--- src/rtl/multicycle_controller.sv ---
// Multi-cycle sequencing FSM for an RV32I core: steers PC, IR, register file,
// ALU and the shared memory port, with wait-state timeout and illegal-opcode traps.
module multicycle_controller #(
  parameter int MEM_TIMEOUT = 16,
  parameter int CNT_W       = 32
) (
  input  logic             clk,
  input  logic             reset,
  input  logic [6:0]       Opcode,
  input  logic             mem_ready,
  input  logic             branch_taken,
  output logic             IRWrite,
  output logic             PCWrite,
  output logic [1:0]       PCSel,
  output logic             regWrite,
  output logic             MemRead,
  output logic             MemWrite,
  output logic             MemAddrSel,
  output logic             immSelMux,
  output logic [1:0]       ResultSel,
  output logic             trap,
  output logic [1:0]       trap_cause,
  output logic [2:0]       state_o,
  output logic [CNT_W-1:0] retired_count
);

  localparam logic [6:0] OP_R      = 7'b0110011;
  localparam logic [6:0] OP_I      = 7'b0010011;
  localparam logic [6:0] OP_LOAD   = 7'b0000011;
  localparam logic [6:0] OP_STORE  = 7'b0100011;
  localparam logic [6:0] OP_BRANCH = 7'b1100011;
  localparam logic [6:0] OP_JALR   = 7'b1100111;
  localparam logic [6:0] OP_JAL    = 7'b1101111;
  localparam logic [6:0] OP_LUI    = 7'b0110111;
  localparam logic [6:0] OP_AUIPC  = 7'b0010111;

  localparam int WAIT_W = $clog2(MEM_TIMEOUT + 1);

  localparam logic [1:0] CAUSE_ILLEGAL = 2'b01;
  localparam logic [1:0] CAUSE_TIMEOUT = 2'b10;

  typedef enum logic [2:0] {
    S_FETCH     = 3'd0,
    S_DECODE    = 3'd1,
    S_EXECUTE   = 3'd2,
    S_MEM       = 3'd3,
    S_WRITEBACK = 3'd4,
    S_TRAP      = 3'd5
  } state_t;

  state_t            state, state_next;
  logic [6:0]        opcode_q;
  logic [WAIT_W-1:0] wait_cnt;
  logic              waiting;
  logic              timed_out;
  logic              retire;
  logic [1:0]        cause_next;

  function automatic logic is_legal(input logic [6:0] op);
    case (op)
      OP_R, OP_I, OP_LOAD, OP_STORE, OP_BRANCH,
      OP_JALR, OP_JAL, OP_LUI, OP_AUIPC: is_legal = 1'b1;
      default:                           is_legal = 1'b0;
    endcase
  endfunction

  // A ready in the same cycle the counter hits the limit still completes the access.
  assign waiting   = ((state == S_FETCH) || (state == S_MEM)) && !mem_ready;
  assign timed_out = waiting && (wait_cnt == WAIT_W'(MEM_TIMEOUT));
  assign state_o   = state;

  always_comb begin
    // NOTE: every output gets a default first so no path through the case infers a latch.
    state_next = state;
    retire     = 1'b0;
    cause_next = 2'b00;
    IRWrite    = 1'b0;
    PCWrite    = 1'b0;
    PCSel      = 2'b00;
    regWrite   = 1'b0;
    MemRead    = 1'b0;
    MemWrite   = 1'b0;
    MemAddrSel = 1'b0;
    immSelMux  = 1'b0;
    ResultSel  = 2'b00;

    case (state)
      S_FETCH: begin
        MemRead = 1'b1;
        if (timed_out) begin
          state_next = S_TRAP;
          cause_next = CAUSE_TIMEOUT;
        end else if (mem_ready) begin
          IRWrite    = 1'b1;
          state_next = S_DECODE;
        end
      end

      S_DECODE: begin
        if (is_legal(Opcode)) begin
          state_next = S_EXECUTE;
        end else begin
          state_next = S_TRAP;
          cause_next = CAUSE_ILLEGAL;
        end
      end

      S_EXECUTE: begin
        immSelMux = (opcode_q != OP_R) && (opcode_q != OP_BRANCH);
        case (opcode_q)
          OP_BRANCH: begin
            PCWrite    = 1'b1;
            PCSel      = branch_taken ? 2'b01 : 2'b00;
            retire     = 1'b1;
            state_next = S_FETCH;
          end
          OP_LOAD, OP_STORE: state_next = S_MEM;
          default:           state_next = S_WRITEBACK;
        endcase
      end

      S_MEM: begin
        MemAddrSel = 1'b1;
        MemRead    = (opcode_q == OP_LOAD);
        MemWrite   = (opcode_q == OP_STORE);
        if (timed_out) begin
          state_next = S_TRAP;
          cause_next = CAUSE_TIMEOUT;
        end else if (mem_ready) begin
          if (opcode_q == OP_LOAD) begin
            state_next = S_WRITEBACK;
          end else begin
            PCWrite    = 1'b1;
            retire     = 1'b1;
            state_next = S_FETCH;
          end
        end
      end

      S_WRITEBACK: begin
        regWrite   = 1'b1;
        PCWrite    = 1'b1;
        retire     = 1'b1;
        state_next = S_FETCH;
        if (opcode_q == OP_LOAD) begin
          ResultSel = 2'b01;
        end else if ((opcode_q == OP_JAL) || (opcode_q == OP_JALR)) begin
          ResultSel = 2'b10;
        end
        if (opcode_q == OP_JAL) begin
          PCSel = 2'b01;
        end else if (opcode_q == OP_JALR) begin
          PCSel = 2'b10;
        end
      end

      S_TRAP:  state_next = S_TRAP;
      default: state_next = S_FETCH;
    endcase

    // Reset aborts any access at once, before the state register has even been cleared.
    if (reset) begin
      IRWrite    = 1'b0;
      PCWrite    = 1'b0;
      PCSel      = 2'b00;
      regWrite   = 1'b0;
      MemRead    = 1'b0;
      MemWrite   = 1'b0;
      MemAddrSel = 1'b0;
      immSelMux  = 1'b0;
      ResultSel  = 2'b00;
    end
  end

  // NOTE: state registers use non-blocking assignments so every flop samples pre-edge values.
  always_ff @(posedge clk or posedge reset) begin
    if (reset) begin
      state         <= S_FETCH;
      opcode_q      <= 7'd0;
      wait_cnt      <= '0;
      retired_count <= '0;
      trap          <= 1'b0;
      trap_cause    <= 2'b00;
    end else begin
      state <= state_next;
      if (state == S_DECODE) begin
        opcode_q <= Opcode;
      end
      if (waiting && (state_next == state)) begin
        wait_cnt <= wait_cnt + WAIT_W'(1);
      end else begin
        wait_cnt <= '0;
      end
      if (retire) begin
        retired_count <= retired_count + CNT_W'(1);
      end
      if ((state_next == S_TRAP) && (state != S_TRAP)) begin
        trap       <= 1'b1;
        trap_cause <= cause_next;
      end
    end
  end

endmodule

--- config.mk ---
export PLATFORM = asap7
export DESIGN_NAME = multicycle_controller
export DESIGN_NICKNAME = d
export VERILOG_FILES = /design/src/rtl/multicycle_controller.sv
export SDC_FILE = /design/constraint.sdc
export NUM_CORES = 1
export LEC_CHECK = 0
export BUFFER_PORTS_ARGS = -buffer_cell BUFx2_ASAP7_75t_R
export CAP_MARGIN = 20
export CORE_MARGIN = 0.75
export CORE_UTILIZATION = 54
export CORNER = WC
export CTS_CLUSTER_SIZE = 8
export DETAILED_ROUTE_END_ITERATION = 7
export GPL_TIMING_DRIVEN = 0
export PLACE_DENSITY = 0.79
export REMOVE_ABC_BUFFERS = 1
export SLEW_MARGIN = 20
export SYNTH_ARGS = -nofsm -noshare
export SYNTH_HDL_FRONTEND = slang
export SYNTH_SLANG_ARGS = --single-unit
--- constraint.sdc ---
# times in ps, capacitances in fF
create_clock -name clk -period 1220 [get_ports clk]
set_clock_uncertainty 10 [all_clocks]
set_input_delay 61 -clock clk [delete_from_list [all_inputs] [get_ports clk]]
set_output_delay 61 -clock clk [all_outputs]
set_load 3 [all_outputs]
==> Word-level counts from Yosys, hierarchy flattened <==
Cells that the tools add are included.
{ "classes": {"shift": 0, "mul": 0, "mux": 44, "div_mod_pow": 0, "n_bitwise": 0, "order_cmp": 0, "n_eq_ne": 25, "addsub": 2, "reduce_logical": 12} }
{ "ops": {"columns": ["cell", "n"], "rows": [
  ["$eq 7x7->1 const B", 6],
  ["$add 32x1->32 const B", 1],
  ["$eq 7x6->1 const B", 4],
  ["$mux 1", 23],
  ["$mux 3", 6],
  ["$mux 2", 8],
  ["$pmux 3 s5", 1],
  ["$eq 7x2->1 const B", 2],
  ["$eq 7x5->1 const B", 2],
  ["$eq 3x3->1 const B", 3],
  ["$reduce_or 9->1", 1],
  ["$pmux 2 s2", 2],
  ["$ne 7x6->1 const B", 1],
  ["$ne 7x7->1 const B", 1],
  ["$eq 3x2->1 const B", 2],
  ["$pmux 3 s2", 1],
  ["$add 5x1->5 const B", 1],
  ["$eq 5x5->1 const B", 1],
  ["$logic_and 1x1->1", 5],
  ["$mux 5", 1],
  ["$reduce_or 2->1", 2],
  ["$eq 3x1->1 const B", 1],
  ["$eq 3x3->1", 1],
  ["$logic_not 3->1", 1],
  ["other kinds (5)", 6]
]} }
{ "totals": {"latchBits": 0, "memories": 0, "output_inout_bits": 49, "regBits": 50, "wordCells": 89, "in_bits": 11, "mem_bits_rw": 0, "mem_bits_ro": 0} }

==> Longest topological paths before layout <==
{ "depth": {"word_depth": 9, "depth_mapped": 7, "mapped_depth_nobuf": 5} }

==> Worst setup path before layout <==
Ideal clock, no wire load.
{ "synth_path": {"path_type": "input -> output", "startpoint": "in reset", "endpoint": "out PCSel[1]", "cell_stages": 4, "n_path_buf": 0, "required_time_ps": 1149.0, "arrival_time_ps": 529.7, "path_slack_ps": 619.3, "path_cell_list": "INVx1 -> AND2x2 -> AND4x1 -> AND2x2"} }
{ "synth_via": {"elab_chain_len": 1} }
{ "synth_rtl": {"columns": ["item", "line_no", "source"], "rows": [
  ["start: declaration", "8", "input logic reset,"],
  ["$mux 2", "162", "if (reset) begin"],
  ["end: declaration", "14", "output logic [1:0] PCSel,"]
]} }
No other way between the ends.

==> Worst setup path in the final report <==
{ "layout_path": {"startpoint": "reg state[1] (netlist: state_o[1])", "endpoint": "reg retired_count[31]"} }
{ "layout_via": {"elab_chain_len": 6, "word_cells_on_any_way": 9, "cone_classes": "eq/ne: 3; mux: 2; reduce/logical: 4"} }
{ "layout_rtl": {"columns": ["item", "line_no", "source"], "rows": [
  ["start: declaration", "51", "state_t state, state_next;"],
  ["start signal: assignment", "185", "state <= state_next;"],
  ["$eq 3x2->1 or $logic_not 3->1 (tied branches)", "68, 87", null],
  ["$logic_or 1x1->1", "68", "assign waiting = ((state == S_FETCH) || (state == S_MEM)) && !mem_ready;"],
  ["$logic_and 1x1->1", "68", null],
  ["$logic_and 1x1->1", "69", "assign timed_out = waiting && (wait_cnt == WAIT_W'(MEM_TIMEOUT));"],
  ["$mux 1", "126", "if (timed_out) begin"],
  ["$pmux 1 s3 *", "87", "case (state)"],
  ["end signal: assignment", "195", "retired_count <= retired_count + CNT_W'(1);"],
  ["end: declaration", "24", "output logic [CNT_W-1:0] retired_count"]
]} }
Every way passes the cells marked *; elsewhere a longest branch is shown, timed or not.
A chain may end at the register's enable or synchronous reset.

==> summary.md <==
| Metric | Value |
|---|---|
| Result of the run | `complete, no violations` |
| RD Place Congestion | `0.557` |
| Hold Path Origin | `Opcode[1]` |
| Synthesized instance count | `281` |
| Fin Setup TNS | `0 ps` |
| Cell-internal power | `0.0000368 W` |
| Clock slew at the register clock pins of the worst setup and hold paths | `65 ps` |
| Crit Path Max Fanout | `8` |
| Vertical die dimension | `10.2 um` |
| Wire length on M2 | `254 um` |
| Floorplan row count | `31` |
| Synth top area cells | `DFFASRHQNx1 47%, XNOR2x2 7.5%, OR4x1 5.5%` |
| Overall routing resource usage | `9.14%` |
| Yosys warning count | `1` |
| Detailed-route DRC error count | `0` |
| Register-to-register setup slack | `571 ps` |
| Synth cell types | `30` |
| Post-synth design cell area | `40.8 um^2` |
| Cell type with the highest aggregate area in the netlist | `DFFASRHQNx1` |
| M4 routed wirelength | `67 um` |
| Placed cells | `448` |
| Layout cell share with drive strength beyond 1 | `32.8%` |
| Detailed-route via count | `2987` |
| Hold violation total from the final report | `0` |
| Tightest Hold Check Type | `in2reg` |
| Iteration-0 DRC Markers | `88` |
| Number of setup buffers added after CTS | `0` |
| CTS buffer count | `5` |
| Cell Pwr Density | `1100 nW/um^2` |
| Master cell of the clock root buffer | `BUFx2` |
| Number of cells traversed by the worst hold path | `3` |
| Antenna-violating nets left | `0` |
| Worst skew pair latency | `84 ps` |
| TritonCTS clock tree | `done` |
| Area of the die | `104 um^2` |
| Maximum level of the CTS H-tree | `2` |
| Portion of the clock cycle consumed by the worst path in the final layout | `53.2%` |
| DP Wirelength | `570 um` |
| Number of register bits inferred by synthesis | `50` |
| Number of standard cells in the final layout excluding fillers | `464` |
| Most instantiated library cell after synthesis | `INVx1` |
| Total Nets Final | `413` |
| Achievable clock frequency | `1.54 GHz` |
| Power share of the clock group | `30.9%` |
| Flop pwr share | `52.2%` |
| Top FF cell, synth | `DFFASRHQNx1` |
| Remaining max-slew budget at the tightest pin | `38.7%` |
| Post-synth top area share | `46.5%` |
| CP Data Arrival Time | `699 ps` |
| PortBufs | `59` |
| Startpoint type of the worst setup path | `register` |
| Sequential share of the synthesized area | `46.5%` |
| Uppermost metal layer occupied by signal nets | `M5` |
| Worst reg-to-reg path cell count | `10` |
| Mapped Avg Cell Area | `0.145 um^2` |
| Data required, critical path | `1270 ps` |
| Final critical delay including setup and external delays | `649 ps` |
| Core region area | `72.3 um^2` |
| Starting utilization of the core area | `56.4%` |
| Static leakage | `566 nW` |
| Length of the first detailed-routing pass in iterations | `2` |
| Antenna Diode Count | `0` |
| Net Switching | `0.0000180 W` |
| Global-route wire length before repair | `1230 um` |
| RR Endpoint | `retired_count[31]` |
| Wire length per cell after detailed routing | `1.58 um` |
| Hold-fix buffers at CTS | `9` |
| Number of sinks handled by clock tree synthesis | `50` |
| Part of the power in combinational logic | `16.8%` |
| Share of flip-flops with an asynchronous set or reset after synthesis | `100%` |
| Switching fraction of total power | `32.5%` |
| Maximum number of pins on one net before global-route repair | `23` |
| Total detailed-routing wirelength | `731 um` |
| GRT overflow | `0` |
| Hold path endpoint | `opcode_q[1]` |
| Maximum capacitance violations | `0` |
| Drt via density | `6.44` |
| Most numerous cell types in the synthesized netlist | `51 x INVx1, 50 x DFFASRHQNx1, 22 x OR4x1, 21 x OR3x1, 19 x XNOR2x2` |
| Area growth, synth to finish | `23.9%` |
| Final setup violating endpoints | `0` |
| Worst setup EP type | `register` |
| Worst VDD drop | `0.492 mV` |
| Unrepaired setup endpoints after global routing | `false` |
| Routed wl M3 | `383 um` |
| Width of the die | `10.2 um` |
| Transition time at the pin with the least slew margin | `196 ps` |
| Worst hold slack after final layout | `19.2 ps` |
| Vias in the first global route | `2831` |
| Final-report max-slew violation count | `0` |
| Num ports | `60` |
| Deepest clock path buffer count | `2` |
| WS Path Type | `reg2reg` |
| Cts repair resizes | `0` |
| Startpoint of the most critical register-to-register path | `state_o[1]` |
[state kept, by name, indices dropped and copies added (netlist names)]
register / flops
trap: 1
trap_cause: 2
state_o: 3
opcode_q: 7
retired_count: 32
wait_cnt: 5
[worst max-delay path by stage]
| stage | start | end | slack, ps | depth (start not counted) |
|---|---|---|---|---|
| 2_1_floorplan | state_o[0] | retired_count[21] | 576 | 5 |
| 3_3_place_gp | state_o[2] | retired_count[18] | 490 | 5 |
| 3_5_place_dp | state_o[2] | retired_count[31] | 585 | 10 |
| 4_1_cts | state_o[1] | retired_count[31] | 577 | 10 |
| 5_1_grt | state_o[1] | retired_count[31] | 555 | 10 |
| 6_report | state_o[1] | retired_count[31] | 571 | 10 |
[power by group through the flow]
| stage | clock network, W | logic [W] | registers (W) |
|---|---|---|---|
| 3_5_place_dp | 0 | 0.00000882 | 0.0000297 |
| 5_1_grt | 0.0000182 | 0.00000983 | 0.0000290 |
| 6_report | 0.0000171 | 0.00000931 | 0.0000289 |
| 3_3_place_gp | 0 | 0.00000827 | 0.0000298 |
| 4_1_cts | 0.0000173 | 0.00000923 | 0.0000289 |
| 2_1_floorplan | 0 | 0.00000673 | 0.0000295 |
[logic make-up (layout without fill, tap and decap cells)]
group,after synthesis,count (layout),synth area share [%]
simple gates,102,102,24.0
other cells,1,50,0.107
buf+inv,65,137,7.98
flops,50,50,46.5
compound gates,32,32,8.84
xor+xnor,31,31,12.6
[per-stage QoR]
| step | instance area (um^2) | utilization [%] | power, W | setup slack (ps) |
|---|---|---|---|---|
| final | 50.5 | 69.8 | 0.0000553 | 571 |
| after detailed placement | 49.2 | 68.0 | 0.0000385 | 585 |
| after global routing | 50.5 | 69.8 | 0.0000571 | 555 |
| after global placement | 48.2 | 66.6 | 0.0000380 | 490 |
| after CTS | 50.5 | 69.8 | 0.0000554 | 577 |
| after floorplan | 42.0 | - | 0.0000363 | 576 |
[layout by cell type (no fill, tap or decap), drive strengths merged]
| cell type | netlist | final |
|---|---|---|
| BUF | 11 | 82 |
| INV | 54 | 55 |
| DFFASRHQN | 50 | 50 |
| TIEHI | 1 | 50 |
| XNOR2 | 29 | 29 |
| OR4 | 22 | 22 |
| OR3 | 21 | 21 |
| NAND2 | 12 | 12 |
| AND2 | 11 | 11 |
| AND3 | 9 | 9 |
| AND4 | 9 | 9 |
| OA21 | 9 | 9 |
| NOR2 | 6 | 6 |
| OAI21 | 6 | 6 |
| OR5 | 6 | 6 |
| AO21 | 6 | 6 |
| AND5 | 3 | 3 |
| AOI21 | 3 | 3 |
| OA211 | 3 | 3 |
| AOI22 | 2 | 2 |
| XOR2 | 2 | 2 |
| NAND3 | 1 | 1 |
| AOI221 | 1 | 1 |
| OR2 | 1 | 1 |
| NOR3 | 1 | 1 |
| AO221 | 1 | 1 |
| AO32 | 1 | 1 |
[critical path, cell delays in order, from the launching register on]
cell	delay [ps]
DFFASRHQNx1	141
INVx2	43
AND3x1	61
AOI221x1	57
BUFx3	54
BUFx3	36
BUFx3	38
BUFx3	39
BUFx3	38
OR4x1	58
XNOR2x2	47
[layout make-up]
cell class              instances  area (um^2)
fillers                       397         21.8
flip-flops and latches         50         19.0
multi-input cells             165         18.5
repair buffers                 76         5.98
inverters                      54         2.43
tie cells                      50         2.19
well taps                      62         1.81
clock buffers                   6        0.539
clock inverters                 1       0.0729
[routing by layer]
metal | up-vias | global-route usage (%)
M6 | 0 | 0
M1 | 1117 | -
M4 | 37 | 2.54
M5 | 0 | 2.40
M7 | - | 0
M2 | 1631 | 20.7
M3 | 202 | 18.9
Power figures use the tool's default switching activity.
